The PDK used here is ASAP7 with modified .lib files: the timing, capacitance and power values were changed, while the .lef, .gds and wire RC files are unchanged. All results below are for the modified .lib, and differ from what the original PDK gives.

[src/rtl/door_request_arbiter.sv]
// ---------------------------------------------------------------------------
// door_request_arbiter
//
// Shares one door-sequencing datapath (sequencer FSM plus LED/7-seg output
// stage) between two door buttons. Rising edges on the request inputs are
// latched as pending flags. When the arbiter is idle it grants one door
// round-robin. It drives the door-select line and a one-cycle start pulse,
// then waits for the sequencer to leave IDLE and come back. A guard gap
// follows before the next grant.
//
// Panic pre-empts everything. A panic edge drops all pending requests and
// holds the arbiter until panic is released and the sequencer is idle.
//
// A watchdog bounds how long a grant may stay outstanding. When it expires
// it raises a sticky fault and returns the arbiter to service.
//
// Ports
//   clk          system clock
//   rst_n        asynchronous active-low reset
//   req_0        door-0 request level (debounced), rising edge = request
//   req_1        door-1 request level (debounced), rising edge = request
//   panic_req    panic level (debounced)
//   state_reg    current sequencer state code
//   start        one-cycle pulse: sequencer begins a cycle for door `btn`
//   btn          door select (0 = door 0, 1 = door 1)
//   panic_start  one-cycle pulse on panic entry
//   busy         high whenever the arbiter is not in ARB_IDLE
//   pend         pending request flags {door1, door0}
//   timeout_err  sticky watchdog fault, cleared only by reset
// ---------------------------------------------------------------------------
module door_request_arbiter #(
  parameter int STATE_W   = 3,
  parameter int IDLE_CODE = 0,
  parameter int GUARD     = 4,
  parameter int TMO_W     = 24,
  parameter int TIMEOUT   = 16000000
) (
  input  logic               clk,
  input  logic               rst_n,
  input  logic               req_0,
  input  logic               req_1,
  input  logic               panic_req,
  input  logic [STATE_W-1:0] state_reg,
  output logic               start,
  output logic               btn,
  output logic               panic_start,
  output logic               busy,
  output logic [1:0]         pend,
  output logic               timeout_err
);

  typedef enum logic [2:0] {
    ARB_IDLE,
    ARB_ISSUE,
    ARB_WAIT_LEAVE,
    ARB_WAIT_DONE,
    ARB_GUARD,
    ARB_PANIC
  } arb_state_t;

  localparam logic [STATE_W-1:0] IDLE_VAL = STATE_W'(IDLE_CODE);

  // Guard counter runs 0 .. GUARD-1, so GUARD cycles are spent in ARB_GUARD.
  localparam int             GW         = (GUARD > 1) ? $clog2(GUARD) : 1;
  localparam logic [GW-1:0]  GUARD_LAST = GW'(GUARD - 1);

  // The watchdog starts at 0 in the first wait cycle. The fault fires on the
  // edge where the count would reach TIMEOUT-1, so the comparison looks at
  // the value one below that.
  localparam logic [TMO_W-1:0] TMO_LAST = TMO_W'(TIMEOUT - 2);

  // -------------------------------------------------------------------------
  // State and datapath registers
  // -------------------------------------------------------------------------
  arb_state_t        arb_state;
  arb_state_t        arb_state_next;

  logic [1:0]        req_q;        // registered request levels, for edge detect
  logic              panic_q;      // registered panic level, for edge detect
  logic [1:0]        pend_q;
  logic              last_grant;
  logic              btn_q;
  logic [GW-1:0]     guard_cnt;
  logic [TMO_W-1:0]  wdog;
  logic              err_q;
  logic              panic_pulse;

  // -------------------------------------------------------------------------
  // Combinational helpers
  // -------------------------------------------------------------------------
  logic [1:0]        req_rise;
  logic              panic_rise;
  logic              seq_idle;
  logic              in_grant;
  logic              in_wait;
  logic              wdog_expire;
  logic              grant_now;
  logic              grant_door;
  logic [1:0]        grant_mask;
  logic [1:0]        discard_mask;
  logic [1:0]        pend_next;

  assign req_rise   = {req_1, req_0} & ~req_q;
  assign panic_rise = panic_req & ~panic_q;
  assign seq_idle   = (state_reg == IDLE_VAL);

  // The door named by btn is "in service" from ISSUE through GUARD.
  assign in_grant   = (arb_state == ARB_ISSUE)      ||
                      (arb_state == ARB_WAIT_LEAVE) ||
                      (arb_state == ARB_WAIT_DONE)  ||
                      (arb_state == ARB_GUARD);
  assign in_wait    = (arb_state == ARB_WAIT_LEAVE) ||
                      (arb_state == ARB_WAIT_DONE);

  assign wdog_expire = in_wait && (wdog == TMO_LAST);

  // A panic edge outranks a grant that would otherwise happen on the same edge.
  assign grant_now  = (arb_state == ARB_IDLE) && (|pend_q) && !panic_rise;

  // Round-robin choice: a lone request wins outright. With both pending, the
  // door that did not get the last grant goes next.
  always_comb begin
    // NOTE: every signal assigned in an always_comb gets a default first, so
    // no path can leave it unassigned and infer a latch.
    grant_door = 1'b0;
    unique case (pend_q)
      2'b01:   grant_door = 1'b0;
      2'b10:   grant_door = 1'b1;
      2'b11:   grant_door = ~last_grant;
      default: grant_door = 1'b0;
    endcase
  end

  assign grant_mask = grant_door ? 2'b10 : 2'b01;

  // Request edges that must not be latched. During panic, and on the panic
  // edge itself, both doors are dropped. While a door is in service, a repeat
  // press of that same door is meaningless.
  always_comb begin
    discard_mask = 2'b00;
    if (panic_rise || (arb_state == ARB_PANIC)) begin
      discard_mask = 2'b11;
    end else if (in_grant) begin
      discard_mask = btn_q ? 2'b10 : 2'b01;
    end
  end

  // Pending flags: new edges are OR-ed in, the granted door is cleared, and a
  // panic edge wipes everything. The clear wins over a same-edge re-request
  // of the door being granted, because that door is about to be served.
  always_comb begin
    pend_next = pend_q | (req_rise & ~discard_mask);
    if (grant_now) begin
      pend_next = pend_next & ~grant_mask;
    end
    if (panic_rise) begin
      pend_next = 2'b00;
    end
  end

  // -------------------------------------------------------------------------
  // FSM: state register
  // -------------------------------------------------------------------------
  always_ff @(posedge clk or negedge rst_n) begin
    if (!rst_n) begin
      arb_state <= ARB_IDLE;
    end else begin
      // NOTE: clocked state uses non-blocking assignments, so every register
      // samples pre-edge values no matter the statement order.
      arb_state <= arb_state_next;
    end
  end

  // -------------------------------------------------------------------------
  // FSM: next-state logic
  // -------------------------------------------------------------------------
  always_comb begin
    arb_state_next = arb_state;
    if (panic_rise) begin
      arb_state_next = ARB_PANIC;
    end else begin
      unique case (arb_state)
        ARB_IDLE: begin
          if (|pend_q) arb_state_next = ARB_ISSUE;
        end
        ARB_ISSUE: begin
          arb_state_next = ARB_WAIT_LEAVE;
        end
        ARB_WAIT_LEAVE: begin
          if (wdog_expire)    arb_state_next = ARB_GUARD;
          else if (!seq_idle) arb_state_next = ARB_WAIT_DONE;
        end
        ARB_WAIT_DONE: begin
          if (wdog_expire)    arb_state_next = ARB_GUARD;
          else if (seq_idle)  arb_state_next = ARB_GUARD;
        end
        ARB_GUARD: begin
          if (guard_cnt == GUARD_LAST) arb_state_next = ARB_IDLE;
        end
        ARB_PANIC: begin
          if (!panic_req && seq_idle) arb_state_next = ARB_GUARD;
        end
        default: arb_state_next = ARB_IDLE;
      endcase
    end
  end

  // -------------------------------------------------------------------------
  // FSM: outputs
  // -------------------------------------------------------------------------
  always_comb begin
    start       = (arb_state == ARB_ISSUE);
    busy        = (arb_state != ARB_IDLE);
    btn         = btn_q;
    pend        = pend_q;
    panic_start = panic_pulse;
    timeout_err = err_q;
  end

  // -------------------------------------------------------------------------
  // Datapath registers
  // -------------------------------------------------------------------------
  always_ff @(posedge clk or negedge rst_n) begin
    if (!rst_n) begin
      req_q       <= 2'b00;
      panic_q     <= 1'b0;
      pend_q      <= 2'b00;
      last_grant  <= 1'b1;   // door 0 wins the first tie
      btn_q       <= 1'b0;
      guard_cnt   <= '0;
      wdog        <= '0;
      err_q       <= 1'b0;
      panic_pulse <= 1'b0;
    end else begin
      req_q       <= {req_1, req_0};
      panic_q     <= panic_req;
      pend_q      <= pend_next;
      panic_pulse <= panic_rise;

      // btn only moves on a grant. It is left alone on panic, so the output
      // stage keeps pointing at the last served door.
      if (grant_now) begin
        btn_q      <= grant_door;
        last_grant <= grant_door;
      end

      // Counts only while parked in ARB_GUARD. It re-arms from zero on every
      // entry, including the entry from panic.
      if (arb_state == ARB_GUARD) begin
        guard_cnt <= guard_cnt + 1'b1;
      end else begin
        guard_cnt <= '0;
      end

      // The watchdog restarts at each issue and runs only while waiting on
      // the sequencer. In panic it holds its value.
      if (arb_state == ARB_ISSUE) begin
        wdog <= '0;
      end else if (in_wait) begin
        wdog <= wdog + 1'b1;
      end

      if (wdog_expire && !panic_rise) begin
        err_q <= 1'b1;
      end
    end
  end

endmodule
[config.mk]
export PLATFORM = asap7
export DESIGN_NAME = door_request_arbiter
export DESIGN_NICKNAME = d
export VERILOG_FILES = /design/src/rtl/door_request_arbiter.sv
export SDC_FILE = /design/constraint.sdc
export NUM_CORES = 1
export LEC_CHECK = 0
export ABC_AREA = 1
export CORE_ASPECT_RATIO = 2
export CORE_MARGIN = 0.5
export CORE_UTILIZATION = 68
export CORNER = TC
export CTS_CLUSTER_SIZE = 40
export DETAILED_ROUTE_END_ITERATION = 7
export DONT_BUFFER_PORTS = 1
export PLACE_DENSITY = 0.87
export SETUP_SLACK_MARGIN = 50.0
export SYNTH_ARGS = -nofsm -noshare
export SYNTH_HDL_FRONTEND = slang
export SYNTH_SLANG_ARGS = --single-unit
export TC_NLDM_LIB_FILES = /design/modified/asap7sc7p5t_AO_RVT_TT_nldm_211120.lib /design/modified/asap7sc7p5t_INVBUF_RVT_TT_nldm_220122.lib /design/modified/asap7sc7p5t_OA_RVT_TT_nldm_211120.lib /design/modified/asap7sc7p5t_SIMPLE_RVT_TT_nldm_211120.lib /design/modified/asap7sc7p5t_SEQ_RVT_TT_nldm_220123.lib
[constraint.sdc]
# times in ps, capacitances in fF
create_clock -name clk -period 720 [get_ports clk]
set_input_delay 108 -clock clk [delete_from_list [all_inputs] [get_ports clk]]
set_output_delay 108 -clock clk [all_outputs]
set_load 0.5 [all_outputs]
[asap7_excerpts/config.mk]
# Some lines of asap7/config.mk
# The design's config.mk overrides what is set with ?=.
export DONT_USE_CELLS          = *x1p*_ASAP7* *xp*_ASAP7*
export DONT_USE_CELLS          += SDF* ICG*
export MIN_ROUTING_LAYER       ?= M2
export MIN_CLK_ROUTING_LAYER   ?= M4
export MAX_ROUTING_LAYER       ?= M7
[asap7_excerpts/tech.lef]
# Some lines of asap7/lef/asap7_tech_1x_201209.lef
LAYER M2
  TYPE ROUTING ;
  DIRECTION HORIZONTAL ;
  WIDTH 0.018 ;
  PITCH 0.045 0.036 ;
END M2
LAYER M3
  TYPE ROUTING ;
  DIRECTION VERTICAL ;
  PITCH 0.036 ;
  WIDTH 0.018 ;
END M3
LAYER M4
  TYPE ROUTING ;
  DIRECTION HORIZONTAL ;
  PITCH 0.048 ;
  WIDTH 0.024 ;
END M4
LAYER M5
  TYPE ROUTING ;
  DIRECTION VERTICAL ;
  PITCH 0.048 ;
  WIDTH 0.024 ;
END M5
LAYER M6
  TYPE ROUTING ;
  DIRECTION HORIZONTAL ;
  PITCH 0.064 ;
  WIDTH 0.032 ;
END M6
LAYER M7
  TYPE ROUTING ;
  DIRECTION VERTICAL ;
  PITCH 0.064 ;
  WIDTH 0.032 ;
  TYPE ROUTING ;
  DIRECTION VERTICAL ;
END M7
# Some lines of asap7/lef/asap7sc7p5t_28_R_1x_220121a.lef
SITE asap7sc7p5t
  CLASS CORE ;
  SIZE 0.054 BY 0.270 ;
END asap7sc7p5t
[asap7_excerpts/setRC.tcl]
# Some lines of asap7/setRC.tcl
# kohm/um and fF/um, for estimates until the routed wires are extracted.
set_layer_rc -layer M2 -resistance 4.62311E-02 -capacitance 1.84542E-01
set_layer_rc -layer M3 -resistance 3.63251E-02 -capacitance 1.53955E-01
set_layer_rc -layer M4 -resistance 2.03083E-02 -capacitance 1.89434E-01
set_layer_rc -layer M5 -resistance 1.93005E-02 -capacitance 1.71593E-01
set_layer_rc -layer M6 -resistance 1.18619E-02 -capacitance 1.76146E-01
set_layer_rc -layer M7 -resistance 1.25311E-02 -capacitance 1.47030E-01
set_wire_rc -signal -resistance 3.23151E-02 -capacitance 1.73323E-01
set_wire_rc -clock -resistance 5.13971E-02 -capacitance 1.44549E-01
[asap7_excerpts/modified/cells.lib]
/* Modified .lib (not the original ASAP7 values) */
/* Excerpt of the modified library that the flow read. Cells: for some kinds of gate, the type with
   the most instances after synthesis of the first run. Some cells of the worst setup path after
   layout of the first run are included. Delay tables are given for some arcs of that path, cut to
   the rows and columns near its slews and loads. The other tables are samples, cut to their first
   index points. Units and nominal conditions, the same in each file, are given once. Everything
   else is left out. */
/* /design/modified/asap7sc7p5t_AO_RVT_TT_nldm_211120.lib (modified) */
library (asap7sc7p5t_AO_RVT_TT_nldm_211120) {
  delay_model : table_lookup;
  capacitive_load_unit (1,ff);
  leakage_power_unit : "1pW";
  time_unit : "1ps";
  voltage_unit : "1V";
  nom_voltage : 0.7;
  lu_table_template (delay_template_7x7_x1) {
    variable_1 : input_net_transition;
    variable_2 : total_output_net_capacitance;
  }
  cell (AO21x1_ASAP7_75t_R) {
    area : 0.08748;
    leakage_power () {
      value : 133.466;
    }
    pin (Y) {
      direction : output;
      function : "(A1 * A2) + (B)";
      timing () {
        related_pin : "A1";
        timing_sense : positive_unate;
        timing_type : combinational;
        cell_rise (delay_template_7x7_x1) {
          index_1 ("5, 10, 20");
          index_2 ("0.72, 1.44");
          values ( \
            "26.4207, 31.6065", \
            "28.1763, 33.3595", \
            "31.4011, 36.5898" \
          );
        }
      }
    }
    pin (A1) {
      direction : input;
      capacitance : 0.611627;
    }
    pin (A2) {
      direction : input;
      capacitance : 0.627022;
    }
    pin (B) {
      direction : input;
      capacitance : 0.627811;
    }
  }
}
/* /design/modified/asap7sc7p5t_INVBUF_RVT_TT_nldm_220122.lib (modified) */
library (asap7sc7p5t_INVBUF_RVT_TT_nldm_211120) {
  lu_table_template (delay_template_7x7_x1) {
    variable_1 : input_net_transition;
    variable_2 : total_output_net_capacitance;
  }
  cell (BUFx6f_ASAP7_75t_R) {
    area : 0.1458;
    leakage_power () {
      value : 527.961;
    }
    pin (Y) {
      direction : output;
      function : "A";
      timing () {
        related_pin : "A";
        timing_sense : positive_unate;
        timing_type : combinational;
        cell_rise (delay_template_7x7_x1) {
          index_1 ("5, 10");
          index_2 ("2.88, 5.76");
          values ( \
            "19.3893, 22.5857", \
            "21.6743, 24.864" \
          );
        }
      }
    }
    pin (A) {
      direction : input;
      capacitance : 1.15476;
    }
  }
  cell (INVx1_ASAP7_75t_R) {
    area : 0.04374;
    leakage_power () {
      value : 59.3442;
    }
    pin (Y) {
      direction : output;
      function : "!A";
    }
    pin (A) {
      direction : input;
      capacitance : 0.464946;
    }
  }
  cell (INVx3_ASAP7_75t_R) {
    area : 0.0729;
    pin (Y) {
      direction : output;
      function : "!A";
      timing () {
        related_pin : "A";
        timing_sense : negative_unate;
        timing_type : combinational;
        cell_rise (delay_template_7x7_x1) {
          index_1 ("80, 160, 320");
          index_2 ("1.44, 2.88, 5.76, 11.52");
          values ( \
            "22.4647, 29.7949, 40.6478, 56.9491", \
            "30.29, 40.2063, 55.4708, 78.0023", \
            "41.2512, 54.6563, 75.4765, 106.764" \
          );
        }
      }
    }
    pin (A) {
      direction : input;
      capacitance : 1.32515;
    }
  }
}
/* /design/modified/asap7sc7p5t_OA_RVT_TT_nldm_211120.lib (modified) */
library (asap7sc7p5t_OA_RVT_TT_nldm_211120) {
  lu_table_template (delay_template_7x7_x1) {
    variable_1 : input_net_transition;
    variable_2 : total_output_net_capacitance;
  }
  power_lut_template (power_template_7x7_x1) {
    variable_1 : input_transition_time;
    variable_2 : total_output_net_capacitance;
  }
  cell (OAI21x1_ASAP7_75t_R) {
    area : 0.11664;
    leakage_power () {
      value : 194.718;
    }
    pin (Y) {
      direction : output;
      function : "(!A1 * !A2) + (!B)";
      timing () {
        related_pin : "A1";
        timing_sense : negative_unate;
        timing_type : combinational;
        cell_rise (delay_template_7x7_x1) {
          index_1 ("5, 10, 20");
          index_2 ("0.72, 1.44, 2.88");
          values ( \
            "10.2283, 13.0496, 18.6488", \
            "11.7301, 14.5797, 20.2143", \
            "14.8452, 17.8428, 23.497" \
          );
        }
      }
      internal_power () {
        related_pin : "B";
        when : "(!A1 * A2)";
        rise_power (power_template_7x7_x1) {
          index_1 ("5, 10");
          index_2 ("0.72, 1.44, 2.88");
          values ( \
            "0.20741, 0.209637, 0.213217", \
            "0.201368, 0.205403, 0.206869" \
          );
        }
      }
    }
    pin (A1) {
      direction : input;
      capacitance : 1.20139;
    }
    pin (A2) {
      direction : input;
      capacitance : 1.0287;
    }
    pin (B) {
      direction : input;
      capacitance : 1.35075;
    }
  }
}
/* /design/modified/asap7sc7p5t_SIMPLE_RVT_TT_nldm_211120.lib (modified) */
library (asap7sc7p5t_SIMPLE_RVT_TT_nldm_211120) {
  lu_table_template (delay_template_7x7_x1) {
    variable_1 : input_net_transition;
    variable_2 : total_output_net_capacitance;
  }
  power_lut_template (power_template_7x7_x1) {
    variable_1 : input_transition_time;
    variable_2 : total_output_net_capacitance;
  }
  cell (AND2x2_ASAP7_75t_R) {
    area : 0.08748;
    leakage_power () {
      value : 245.649;
    }
    pin (Y) {
      direction : output;
      function : "(A * B)";
    }
    pin (A) {
      direction : input;
      capacitance : 0.502659;
    }
    pin (B) {
      direction : input;
      capacitance : 0.547375;
    }
  }
  cell (AND3x1_ASAP7_75t_R) {
    area : 0.08748;
    pin (Y) {
      direction : output;
      function : "(A * B * C)";
      timing () {
        related_pin : "A";
        timing_sense : positive_unate;
        timing_type : combinational;
        cell_rise (delay_template_7x7_x1) {
          index_1 ("40, 80");
          index_2 ("5.76, 11.52, 23.04, 46.08");
          values ( \
            "49.4259, 70.6774, 112.952, 197.334", \
            "55.8298, 77.3621, 119.671, 204.063" \
          );
        }
      }
    }
    pin (A) {
      direction : input;
      capacitance : 0.613345;
    }
    pin (B) {
      direction : input;
      capacitance : 0.575136;
    }
    pin (C) {
      direction : input;
      capacitance : 0.574382;
    }
  }
  cell (NAND2x1_ASAP7_75t_R) {
    area : 0.08748;
    leakage_power () {
      value : 180.646;
    }
    pin (Y) {
      direction : output;
      function : "(!A) + (!B)";
      timing () {
        related_pin : "A";
        timing_sense : negative_unate;
        timing_type : combinational;
        cell_rise (delay_template_7x7_x1) {
          index_1 ("5, 10");
          index_2 ("0.72, 1.44, 2.88");
          values ( \
            "10.5846, 13.6081, 19.5053", \
            "12.3343, 15.4571, 21.3345" \
          );
        }
      }
      internal_power () {
        related_pin : "B";
        rise_power (power_template_7x7_x1) {
          index_1 ("5, 10, 20");
          index_2 ("0.72, 1.44");
          values ( \
            "0.143482, 0.14919", \
            "0.137838, 0.142309", \
            "0.132254, 0.135656" \
          );
        }
      }
    }
    pin (A) {
      direction : input;
      capacitance : 0.901067;
    }
    pin (B) {
      direction : input;
      capacitance : 0.901201;
    }
  }
  cell (NOR2x1_ASAP7_75t_R) {
    area : 0.08748;
    leakage_power () {
      value : 123.094;
    }
    pin (Y) {
      direction : output;
      function : "(!A * !B)";
      timing () {
        related_pin : "A";
        timing_sense : negative_unate;
        timing_type : combinational;
        cell_rise (delay_template_7x7_x1) {
          index_1 ("5, 10, 20");
          index_2 ("0.72, 1.44");
          values ( \
            "12.06, 15.7057", \
            "14.0138, 17.6883", \
            "17.1159, 21.2047" \
          );
        }
      }
    }
    pin (A) {
      direction : input;
      capacitance : 0.901224;
    }
    pin (B) {
      direction : input;
      capacitance : 0.915462;
    }
  }
  cell (OR3x1_ASAP7_75t_R) {
    area : 0.08748;
    leakage_power () {
      value : 207.452;
    }
    pin (Y) {
      direction : output;
      function : "(A) + (B) + (C)";
      timing () {
        related_pin : "A";
        timing_sense : positive_unate;
        timing_type : combinational;
        cell_rise (delay_template_7x7_x1) {
          index_1 ("5, 10");
          index_2 ("0.72, 1.44, 2.88");
          values ( \
            "13.5708, 16.6923, 22.6243", \
            "15.28, 18.3956, 24.337" \
          );
        }
      }
    }
    pin (A) {
      direction : input;
      capacitance : 0.579679;
    }
    pin (B) {
      direction : input;
      capacitance : 0.542001;
    }
    pin (C) {
      direction : input;
      capacitance : 0.542281;
    }
  }
  cell (TIEHIx1_ASAP7_75t_R) {
    area : 0.04374;
    leakage_power () {
      value : 1.28894;
    }
    pin (H) {
      direction : output;
      function : "1";
    }
  }
  cell (XOR2x2_ASAP7_75t_R) {
    area : 0.16038;
    leakage_power () {
      value : 244.081;
    }
    pin (Y) {
      direction : output;
      function : "(A * !B) + (!A * B)";
      timing () {
        related_pin : "A";
        timing_sense : positive_unate;
        timing_type : combinational;
        when : "!B";
        cell_rise (delay_template_7x7_x1) {
          index_1 ("5, 10, 20");
          index_2 ("1.44, 2.88, 5.76");
          values ( \
            "35.1639, 41.1276, 51.3483", \
            "37.0054, 42.9649, 53.1855", \
            "40.4198, 46.3516, 56.5365" \
          );
        }
      }
    }
    pin (A) {
      direction : input;
      capacitance : 0.976087;
    }
    pin (B) {
      direction : input;
      capacitance : 1.03035;
    }
  }
}
/* /design/modified/asap7sc7p5t_SEQ_RVT_TT_nldm_220123.lib (modified) */
library (asap7sc7p5t_SEQ_RVT_TT_nldm_220123) {
  lu_table_template (delay_template_7x7) {
    variable_1 : input_net_transition;
    variable_2 : total_output_net_capacitance;
  }
  power_lut_template (passive_power_template_7x1) {
    variable_1 : input_transition_time;
  }
  cell (DFFASRHQNx1_ASAP7_75t_R) {
    area : 0.37908;
    leakage_power () {
      value : 605.966;
    }
    pin (QN) {
      direction : output;
      function : "IQN";
      timing () {
        related_pin : "CLK";
        timing_sense : non_unate;
        timing_type : rising_edge;
        cell_fall (delay_template_7x7) {
          index_1 ("20, 40, 80");
          index_2 ("5.76, 11.52");
          values ( \
            "138.895, 173.922", \
            "148.083, 183.135", \
            "161.407, 196.464" \
          );
        }
      }
    }
    pin (CLK) {
      direction : input;
      capacitance : 0.490673;
      internal_power () {
        when : "(!D * !RESETN * !SETN * !QN)";
        rise_power (passive_power_template_7x1) {
          index_1 ("5, 10, 20");
          values ( \
            "0.170889, 0.169029, 0.165906" \
          );
        }
      }
    }
    pin (D) {
      direction : input;
      capacitance : 0.59538;
    }
    pin (RESETN) {
      direction : input;
      capacitance : 0.784177;
    }
    pin (SETN) {
      direction : input;
      capacitance : 1.14422;
    }
    ff (IQN,IQNN) {
      clear : "!SETN";
      clocked_on : "CLK";
      next_state : "!D";
      preset : "!RESETN";
    }
  }
}
Results with the modified .lib:
## Cells and area after synthesis of the first run, for the excerpt's cell types

Cells by type:

| library cell | count | area of all instances (µm²) |
|---|---|---|
| DFFASRHQNx1 | 38 | 14.405 |
| NAND2x1 | 31 | 2.712 |
| OAI21x1 | 29 | 3.383 |
| AND2x2 | 29 | 2.537 |
| INVx1 | 28 | 1.225 |
| AND3x1 | 22 | 1.925 |
| NOR2x1 | 22 | 1.925 |
| OR3x1 | 11 | 0.962 |
| AO21x1 | 5 | 0.437 |
| BUFx6f | 4 | 0.583 |
| INVx3 | 4 | 0.292 |
| XOR2x2 | 1 | 0.160 |
| TIEHIx1 | 1 | 0.044 |
| other types (19) | 56 | 6.926 |
| total | 281 | 37.514 |

## Worst setup path after layout of the first run, arc by arc

Loads are pin plus wire capacitance. Wire resistance can move a delay away from a plain table lookup.

- Path type: reg2out
- Clock arrival at the launching flip-flop: 74.1 ps

Arcs:

| library cell | timing arc | edges | wire delay to the input (ps) | input transition (ps) | fanout | load (fF) | cell delay (ps) | output arrival (ps) |
|---|---|---|---|---|---|---|---|---|
| DFFASRHQNx1 | CLK->QN | rise->fall | 0.0 | 48.7 | 7 | 6.86 | 157.2 | 231.3 |
| INVx3 | A->Y | fall->rise | 0.8 | 106.4 | 5 | 4.27 | 39.0 | 271.1 |
| AND3x1 | A->Y | rise->rise | 0.5 | 47.7 | 14 | 17.82 | 92.4 | 364.1 |

- Data arrival time: 366.9 ps
- Required time: 612.0 ps
- Setup slack: 245.1 ps

Results with the modified .lib:
==> summary.txt, run 1 <==
Status: completed
Fraction of final layout cells sized beyond drive strength 1: 23.69%
Post-DP HPWL: 534.7 um
Worst slew margin: 26.76%
Main flop type after synthesis: DFFASRHQNx1_ASAP7_75t_R
Number of buffers inserted during clock tree synthesis: 5
Class of the tightest hold or removal check: in2reg
Slowest library cell on the worst path: DFFASRHQNx1_ASAP7_75t_R
Hold slack: 15.55 ps
TritonCTS clock tree: built
Shortest period the worst path allows: 474.9 ps
Final Max Slew Viols: 0
Worst-case vdd ir drop: 3.318 mV
Routed length per placed instance: 1.681 um
Hold Fails Final Rpt: 0
Cell types with the largest area share after synthesis: DFFASRHQNx1_ASAP7_75t_R, OAI21x1_ASAP7_75t_R, NAND2x1_ASAP7_75t_R, AND2x2_ASAP7_75t_R, AND3x1_ASAP7_75t_R
Count of endpoints failing setup in the final report: 0
Slowest cell delay on critical path: 157 ps
Final setup skew: 6.403 ps
Worst Path Arrival: 367 ps
Core area: 53.19 um^2
Filler cell count: 299
H-tree level count: 2
Yosys warnings: 1
Number of buffer cells added on primary ports: 0
Post-route antenna net violation count: 0
Area of the multi-input gates: 20.16 um^2
Row count: 38
Sum of negative setup slack: 0 ps
Leakage power summed over all cells: 46.40 nW
Post-synth top area share: 38.40%
Type of element capturing the critical path: output pin
Total detailed-routing wirelength: 674 um
DRC violation count after routing: 0
Global-route wire length before repair: 1.094 mm
Post-synthesis instance area: 37.51 um^2
Post-Syn Area per Cell: 0.1335 um^2
Distinct cells, synth: 32
Total routing resource utilization after global routing: 12.67%
Ordered list of cells on the worst path: INVx3 -> AND3x1
Number of vias per cell: 6.140
Kind of start point of the critical path: flip-flop
Cell class contributing the biggest share of worst-path delay: flip-flops
Storage element area: 14.41 um^2
Pin count of the biggest net entering global routing: 39
Synthesized netlist cell count: 281
Area growth, synth to finish: 10.73%
Highest net fanout along the worst path: 14
WP data required: 612 ps
Pwr per Cell Area: 3786 nW/um^2
Crit share post-route: 65.96%
Max frequency: 2.106 GHz
Remaining global-route overflow: 0
Total setup buffers inserted after CTS: 0
Chip height: 11.50 um
Number of iterations in the first detailed-routing pass: 3
TritonCTS Sinks: 38
RSZ-0062 raised after global routing: false
Clock latency on the worst-skew pair: 75 ps
Number of global-route vias before repair: 2371
Number of buffers on the longest clock path: 2
Antenna Diode Count: 0
Fraction of the yosys area taken by sequential cells: 38.40%
Number of violations reported at the end of detailed-routing iteration 0: 28
Critical Setup Path Class: reg2out
Max-cap violations: 0
Number of nets in the layout: 332
Async set-or-reset flop fraction in the synthesized netlist: 100.0%
Library cell with the largest summed area after synthesis: DFFASRHQNx1_ASAP7_75t_R
Clock edge transition at the registers on the reported setup and hold paths: 49 ps
I/O pin cnt: 15
Clk Tree Root Cell: BUFx2_ASAP7_75t_R
Initial Util: 70.53%
Number of synthesized register bits: 38
Die X-Extent: 6.252 um
Routability cong.: 0.5438
Slew at the pin closest to its max-slew limit: 234.4 ps
Number of buffer and inverter stages on the critical path: 1
Area of the die: 71.92 um^2
Routed via count: 2462
==> cell families after synthesis <==
| kind of cell | count (synthesis) | share of synthesized area (%) |
|---|---|---|
| other | 1 | 0.1166 |
| DFF | 38 | 38.40 |
| xor gates and xnor gates | 1 | 0.4275 |
| and+or+nand+nor | 143 | 37.23 |
| AOI/OAI and AO/OA | 52 | 16.09 |
| buffers and inverters | 46 | 7.734 |
==> area by class of cell <==
| type | count | area share, % |
|---|---|---|
| Sequential cell | 38 | 34.68 |
| Multi-Input combinational cell | 196 | 48.54 |
| Tie cell | 38 | 4.001 |
| Timing Repair Buffer | 4 | 0.7020 |
| Inverter | 41 | 5.300 |
| Clock buffer | 5 | 0.8775 |
| Tap cell | 76 | 5.335 |
| Clock inverter | 3 | 0.5616 |
==> routing by layer <==
layer | wire, um | vias up | global-route usage [%]
M6 | 0 | 0 | 0
M3 | 422 | 109 | 30.15
M7 | 0 | - | 0
M1 | - | 959 | -
M5 | 19 | 0 | 4.581
M2 | 193 | 1375 | 23.35
M4 | 38 | 19 | 2.330
==> Yosys cell counts, types with 5 or more instances <==
library cell / count
NAND3x1_ASAP7_75t_R: 6
NOR2x2_ASAP7_75t_R: 5
NAND2x1_ASAP7_75t_R: 31
OR3x1_ASAP7_75t_R: 11
AO21x1_ASAP7_75t_R: 5
OAI21x1_ASAP7_75t_R: 29
NOR2x1_ASAP7_75t_R: 22
AND3x1_ASAP7_75t_R: 22
AND2x2_ASAP7_75t_R: 29
INVx1_ASAP7_75t_R: 28
OA21x2_ASAP7_75t_R: 5
NAND2x2_ASAP7_75t_R: 5
DFFASRHQNx1_ASAP7_75t_R: 38
OAI22x1_ASAP7_75t_R: 6
==> sequential cells by signal (all words and copies together), names as in the netlist <==
name and cells:
arb_state 3, btn 1, guard_cnt 2, last_grant 1, panic_q 1, panic_start 1
pend 2, req_q 2, timeout_err 1, wdog 24
==> cells in the final DEF (no fill, tap or decap), types with 4 or more instances in the layout <==
cell	synthesis	layout
AND3x1_ASAP7_75t_R	22	22
INVx3_ASAP7_75t_R	4	6
NOR2x2_ASAP7_75t_R	5	5
AND2x2_ASAP7_75t_R	29	29
INVx1_ASAP7_75t_R	28	28
AOI21x1_ASAP7_75t_R	4	4
INVx4_ASAP7_75t_R	4	5
INVx2_ASAP7_75t_R	4	4
OAI21x1_ASAP7_75t_R	29	29
OR2x2_ASAP7_75t_R	4	4
AO21x1_ASAP7_75t_R	5	5
BUFx2_ASAP7_75t_R	0	9
DFFASRHQNx1_ASAP7_75t_R	38	38
OR3x1_ASAP7_75t_R	11	11
OA21x2_ASAP7_75t_R	5	5
NAND3x1_ASAP7_75t_R	6	6
NAND2x1_ASAP7_75t_R	31	31
NOR2x1_ASAP7_75t_R	22	22
NAND2x2_ASAP7_75t_R	5	5
TIEHIx1_ASAP7_75t_R	1	38
OAI22x1_ASAP7_75t_R	6	6
==> per-stage QoR <==
step	util [%]	setup slack, ps	instance area [um^2]	power (mW)	instances
after floorplan	-	362.1	39.13	0.1240	318
after global placement	76.43	302.8	40.65	0.1247	389
after detailed placement	76.43	295.4	40.65	0.1258	389
after CTS	78.10	242.9	41.54	0.1580	401
after global routing	78.10	229.6	41.54	0.1639	401
final	78.10	245.1	41.54	0.1573	401
==> report_power, final <==
group          total [mW]  leakage (nW)  switching [mW]  internal, mW
combinational      0.0790          33.6          0.0576        0.0213
clock              0.0311         0.737          0.0223       0.00885
sequential         0.0472          12.0          0.0135        0.0336
==> final timing paths <==
path,startpoint,endpoint,depth (start not counted),slack [ps]
setup / recovery,arb_state[0],start,2,245
hold / removal,req_1,req_q[1],1,16
setup reg to reg,arb_state[1],wdog[6],4,285
hold reg to reg,timeout_err,timeout_err,1,84
max in group asynchronous,rst_n,last_grant,1,546
min in group asynchronous,rst_n,req_q[1],1,44
==> timing repair <==
item / CTS / global route
hold endpoints to repair: 41 / 0
resized for setup: 0 / 0
hold buffers: 4 / 0
(Power assumes the default switching activity.)
==> inputs of run 2 (changes only) <==
Settings changed: CORE_UTILIZATION 68 to 57, PLACE_DENSITY 0.87 to 0.78.
Clock period 720 ps to 390 ps, I/O delays scaled along.
Results with the modified .lib:
==> summary.txt, run 2 (synthesis gave the netlist of run 1 again) <==
Pin count of the biggest net entering global routing: 39 (unchanged)
Core area: 64.30 um^2 (+21%)
Clock edge transition at the registers on the reported setup and hold paths: 30 ps (-19 ps)
TritonCTS clock tree: built
Max FFs per register: 24 (unchanged)
Highest net fanout along the worst path: 4 (-10)
Routability cong.: 0.5331 (-2.0%)
Class of the tightest hold or removal check: in2async
Post-route antenna net violation count: 0 (unchanged)
Hold Fails Final Rpt: 0 (unchanged)
Leakage power summed over all cells: 57.98 nW (+25%)
Final setup skew: 4.096 ps (-2.307 ps)
Number of buffers inserted during clock tree synthesis: 5 (unchanged)
Kind of start point of the critical path: flip-flop
H-tree level count: 2 (unchanged)
Clock latency on the worst-skew pair: 76 ps (about the same)
Routed via count: 2697 (+9.5%)
Max frequency: 2.917 GHz
Total routing resource utilization after global routing: 11.26% (-1.4 points)
Die X-Extent: 6.736 um (+7.7%)
Final Max Slew Viols: 0 (unchanged)
Number of iterations in the first detailed-routing pass: 2 (-1)
Dpl ws: 11.70 ps (-283.7 ps)
Total detailed-routing wirelength: 730 um (+8.3%)
Area growth, synth to finish: 25.30%
M2 wire length: 243 um (+26%)
Crit share post-route: 87.90%
Row count: 42 (+11%)
Amount of wire on M3 after detailed routing: 407 um (-3.6%)
Number of global-route vias before repair: 2538 (+7.0%)
Final Core Density: 73.11% (-5.0 points)
Clk Tree Root Cell: BUFx4_ASAP7_75t_R
Shortest period the worst path allows: 342.8 ps
TritonCTS Sinks: 38 (unchanged)
Sum of negative setup slack: 0 ps (unchanged)
Hold slack: 18.96 ps (+3.409 ps)
Reg2reg path depth: 8 (+4)
Filler cell count: 306 (+2.3%)
RSZ-0062 raised after global routing: true
Worst Path Arrival: 392 ps (+25 ps)
Worst slew margin: 27.64% (+0.88 points)
Fin worst setup slack: 47.19 ps (-197.9 ps)
I/O pin cnt: 15 (unchanged)
Global-route wire length before repair: 1.157 mm (+5.8%)
Number of nets in the layout: 381 (+15%)
M4 Routed Length: 63 um (+66%)
Number of violations reported at the end of detailed-routing iteration 0: 60 (+110%)
Area of the die: 84.01 um^2 (+17%)
Worst-case vdd ir drop: 6.900 mV (+110%)
Count of endpoints failing setup in the final report: 0 (unchanged)
Status: completed
Number of buffers on the longest clock path: 2 (unchanged)
Critical Setup Path Class: reg2reg
Largest register by flop count: wdog
Number of buffer cells added on primary ports: 0 (unchanged)
WP data required: 439 ps (-173 ps)
Registers with the most flip-flops: wdog (24), arb_state (3)
Worst-case register-to-register setup slack: 47 ps (-238 ps)
Max-cap violations: 0 (unchanged)
Final Total Pwr: 0.3733 mW (+140%)
Reg-to-reg endpoint: arb_state[1]
Chip height: 12.47 um (+8.4%)
DRC violation count after routing: 0 (unchanged)
Remaining global-route overflow: 0 (unchanged)
Post-DP HPWL: 480.3 um (-10%)
Antenna Diode Count: 0 (unchanged)
Fraction of final layout cells sized beyond drive strength 1: 36.36% (+13 points)
Commonest cells after routing, fill and taps aside: DFFASRHQNx1_ASAP7_75t_R, TIEHIx1_ASAP7_75t_R, BUFx3_ASAP7_75t_R
Routed length per placed instance: 1.594 um (-5.2%)
Pwr per Cell Area: 7942 nW/um^2 (+110%)
Initial Util: 58.34% (-12 points)
Number of vias per cell: 5.889 (-4.1%)
FF-to-FF Start: wdog[9]
Slew at the pin closest to its max-slew limit: 231.5 ps (-2.825 ps)
Type of element capturing the critical path: flip-flop
run 2: cell count changes in the layout (fill, tap and decap cells not counted), sizes merged:
cell	delta
BUF	+50
INV	-1
run 2: area by class of cell:
| cell class | count | area [um^2] | area share [%] |
|---|---|---|---|
| inverter | 41 | 2.347 | 4.994 |
| clock inverter | 1 | 0.07290 | 0.1551 |
| tie | 38 | 1.662 | 3.536 |
| sequential | 38 | 14.41 | 30.65 |
| timing repair inverter | 1 | 0.08748 | 0.1861 |
| timing repair buffer | 52 | 4.622 | 9.833 |
| tap | 84 | 2.449 | 5.211 |
| multi-input combinational | 196 | 20.66 | 43.95 |
| clock buffer | 7 | 0.6998 | 1.489 |
run 2: timing repair:
action / in CTS / in global routing
setup buffers: 27 / 8
hold buffers: 10 / 1
endpoints found under the hold margin: 44 / 1
endpoints found under the setup margin: 26 / 11
gates cloned: 0 / 1
pin swaps: 9 / 11
gates resized for setup: 10 / 10
run 2: worst max path at each step:
| stage | start | end | slack [ps] |
|---|---|---|---|
| finish | wdog[9] | arb_state[1] | 47 |
| global route | wdog[0] | arb_state[0] | 36 |
| CTS | arb_state[1] | arb_state[2] | 48 |
| detailed placement | arb_state[2] | arb_state[2] | 12 |
| global placement | arb_state[2] | arb_state[2] | 19 |
| floorplan | arb_state[2] | wdog[4] | 36 |
run 2: where the power goes:
| part | switching [mW] | total, mW | internal, mW |
|---|---|---|---|
| registers | 0.0135 | 0.0758 | 0.0623 |
| clock network | 0.0382 | 0.0692 | 0.0310 |
| logic | 0.141 | 0.228 | 0.0874 |
run 2: layer usage:
metal | part of all wire (%) | GRT usage (%) | vias to the layer above
M1 | - | - | 1057
M2 | 33 | 25.50 | 1451
M3 | 56 | 23.96 | 170
M4 | 8.6 | 2.037 | 19
M5 | 2.1 | 3.248 | 0
M6 | 0 | 0 | 0
M7 | 0 | 0 | -
run 2: per-stage QoR:
step                cells  area, um^2
global placement      403       41.47
global route          458       47.01
detailed placement    403       41.47
finish                458       47.01
floorplan             318       39.19
CTS                   448       45.82
run 2: critical path, stage by stage, from the launching register on:
cell                     delay [ps]
DFFASRHQNx1_ASAP7_75t_R         131
NOR2x1_ASAP7_75t_R               41
AND2x2_ASAP7_75t_R               32
NAND3x2_ASAP7_75t_R              17
OAI21x1_ASAP7_75t_R              24
INVx2_ASAP7_75t_R                19
NAND2x1_ASAP7_75t_R              22
NAND2x2_ASAP7_75t_R              16
OAI21x1_ASAP7_75t_R              14
==> inputs of run 3 (changes only) <==
Settings changed: PLACE_DENSITY 0.78 to not set, PLACE_DENSITY_LB_ADDON set to 0.12.
Results with the modified .lib:
==> summary.txt, run 3 (synthesis gave the netlist of run 1 again) <==
Fin worst setup slack: 45.83 ps (-1.366 ps)
Critical Setup Path Class: reg2reg
Number of vias per cell: 5.969 (+1.4%)
Type of element capturing the critical path: flip-flop
Reg-to-reg endpoint: arb_state[0]
RSZ-0062 raised after global routing: true
DR top layer: M5
TritonCTS Sinks: 38 (unchanged)
Class of the tightest hold or removal check: in2async
Count of endpoints failing setup in the final report: 0 (unchanged)
Dpl ws: -1.818 ps (-13.51 ps)
Die X-Extent: 6.736 um (unchanged)
Crit share post-route: 88.25% (+0.35 points)
Final Core Density: 71.61% (-1.5 points)
Number of nets in the layout: 371 (-2.6%)
Clk Tree Root Cell: BUFx4_ASAP7_75t_R
Number of iterations in the first detailed-routing pass: 3 (+1)
Filler cell count: 353 (+15%)
Max frequency: 2.906 GHz (-0.40%)
FF-to-FF Start: arb_state[2]
Worst-case vdd ir drop: 6.117 mV (-11%)
Routability cong.: 0.5256 (-1.4%)
Total detailed-routing wirelength: 657 um (-10%)
Number of placed cells counting well taps: 403 (unchanged)
Area growth, synth to finish: 22.74%
Final setup skew: 5.183 ps (+1.086 ps)
TritonCTS clock tree: built
Count of placed standard cells in the final layout, fillers left out: 448 (-2.2%)
Storage element area: 14.41 um^2 (unchanged)
Shortest period the worst path allows: 344.2 ps (+1.366 ps)
Status: completed
Post-detailed-placement cell area: 41.47 um^2 (unchanged)
Worst-case register-to-register setup slack: 46 ps (about the same)
Pin count of the biggest net entering global routing: 39 (unchanged)
Core area: 64.30 um^2 (unchanged)
Routed length per placed instance: 1.467 um (-8.0%)
Area of the multi-input gates: 20.51 um^2 (-0.71%)
Number of buffer cells added on primary ports: 0 (unchanged)
Worst slew margin: 29.56% (+1.9 points)
H-tree level count: 2 (unchanged)
Largest register by flop count: wdog
Number of buffers on the longest clock path: 2 (unchanged)
Final Total Pwr: 0.3602 mW (-3.5%)
Leakage power summed over all cells: 55.98 nW (-3.5%)
Slew at the pin closest to its max-slew limit: 225.4 ps (-6.147 ps)
Highest net fanout along the worst path: 4 (unchanged)
Pwr per Cell Area: 7824 nW/um^2 (-1.5%)
Max-cap violations: 0 (unchanged)
Kind of start point of the critical path: flip-flop
Post-route cell area: 46.04 um^2 (-2.0%)
Row count: 42 (unchanged)
Number of global-route vias before repair: 2506 (-1.3%)
Post-DP HPWL: 476.9 um (-0.71%)
WP data required: 438 ps (about the same)
Max FFs per register: 24 (unchanged)
Fraction of final layout cells sized beyond drive strength 1: 34.07% (-2.3 points)
M2 wire length: 239 um (-1.6%)
Global-route wire length before repair: 1.128 mm (-2.5%)
Number of buffers inserted during clock tree synthesis: 5 (unchanged)
Area of the die: 84.01 um^2 (unchanged)
Worst Path Arrival: 393 ps (about the same)
Final Max Slew Viols: 0 (unchanged)
Total routing resource utilization after global routing: 10.80% (-0.47 points)
Reg2reg path depth: 11 (+3)
Hold Fails Final Rpt: 0 (unchanged)
Post-route antenna net violation count: 0 (unchanged)
DRC violation count after routing: 0 (unchanged)
Clock edge transition at the registers on the reported setup and hold paths: 29 ps (about the same)
Remaining global-route overflow: 0 (unchanged)
M4 Routed Length: 39 um (-38%)
Chip height: 12.47 um (unchanged)
Routed via count: 2674 (-0.85%)
Initial Util: 58.34% (unchanged)
Number of violations reported at the end of detailed-routing iteration 0: 29 (-52%)
Antenna Diode Count: 0 (unchanged)
I/O pin cnt: 15 (unchanged)
Amount of wire on M3 after detailed routing: 363 um (-11%)
Commonest cells after routing, fill and taps aside: DFFASRHQNx1_ASAP7_75t_R, TIEHIx1_ASAP7_75t_R, NAND2x1_ASAP7_75t_R
Registers with the most flip-flops: wdog (24), arb_state (3)
Clock latency on the worst-skew pair: 76 ps (about the same)
run 3: cell types whose count changed in the layout (fill, tap and decap cells not counted), sizes merged:
cell,change
INV,-1
BUF,-9
run 3: cell type report:
| type | count | share of cell area [%] |
|---|---|---|
| clock buffer | 7 | 1.520 |
| clock inverter | 1 | 0.1583 |
| inverter | 41 | 4.940 |
| multi-input combinational | 196 | 44.55 |
| sequential | 38 | 31.29 |
| tap | 84 | 5.320 |
| tie | 38 | 3.610 |
| timing repair buffer | 43 | 8.613 |
run 3: stage by stage:
step,TNS [ps],hold slack [ps]
final,0,0.1151
after global routing,0,1.403
after CTS,0,2.040
after detailed placement,-1.818,17.25
after global placement,0,17.93
after floorplan,0,15.30
run 3: what timing repair did:
action / CTS / global route
setup buffers: 22 / 5
endpoints found under the setup margin: 25 / 15
pin swaps: 4 / 4
hold endpoints to repair: 44 / 0
resized for setup: 10 / 6
hold buffers: 10 / 0
run 3: how the worst max path moves through the flow:
stage | endpoint | slack (ps) | startpoint | depth (start not counted)
2_1_floorplan | wdog[4] | 36 | arb_state[2] | 7
6_report | arb_state[0] | 46 | arb_state[2] | 11
4_1_cts | arb_state[0] | 47 | arb_state[2] | 11
5_1_grt | arb_state[0] | 33 | arb_state[2] | 11
3_3_place_gp | arb_state[2] | 6 | arb_state[1] | 5
3_5_place_dp | arb_state[2] | -2 | arb_state[1] | 5
run 3: worst max-delay path: stages (launching register included):
cell                     delay (ps)
DFFASRHQNx1_ASAP7_75t_R         102
BUFx3_ASAP7_75t_R                38
BUFx6f_ASAP7_75t_R               25
BUFx6f_ASAP7_75t_R               21
NOR2x2_ASAP7_75t_R               15
NAND2x1_ASAP7_75t_R              18
OAI22x1_ASAP7_75t_R              17
OAI21x1_ASAP7_75t_R              19
NAND2x2_ASAP7_75t_R              18
INVx3_ASAP7_75t_R                15
NAND2x2_ASAP7_75t_R              14
OAI21x1_ASAP7_75t_R              15
run 3: where the power goes:
| part | leakage (nW) | internal [mW] | total [mW] | switching, mW |
|---|---|---|---|---|
| sequential | 12.0 | 0.0623 | 0.0751 | 0.0128 |
| clock | 1.12 | 0.0310 | 0.0690 | 0.0380 |
| combinational | 42.8 | 0.0827 | 0.216 | 0.133 |
| total | 56.0 | 0.176 | 0.360 | 0.184 |
run 3: routing by layer:
metal  vias to the layer above  track usage (%)
M1                        1037                -
M2                        1498            24.68
M3                         121            22.86
M4                          18            2.037
M5                           0            2.999
M6                           0                0
M7                           -                0
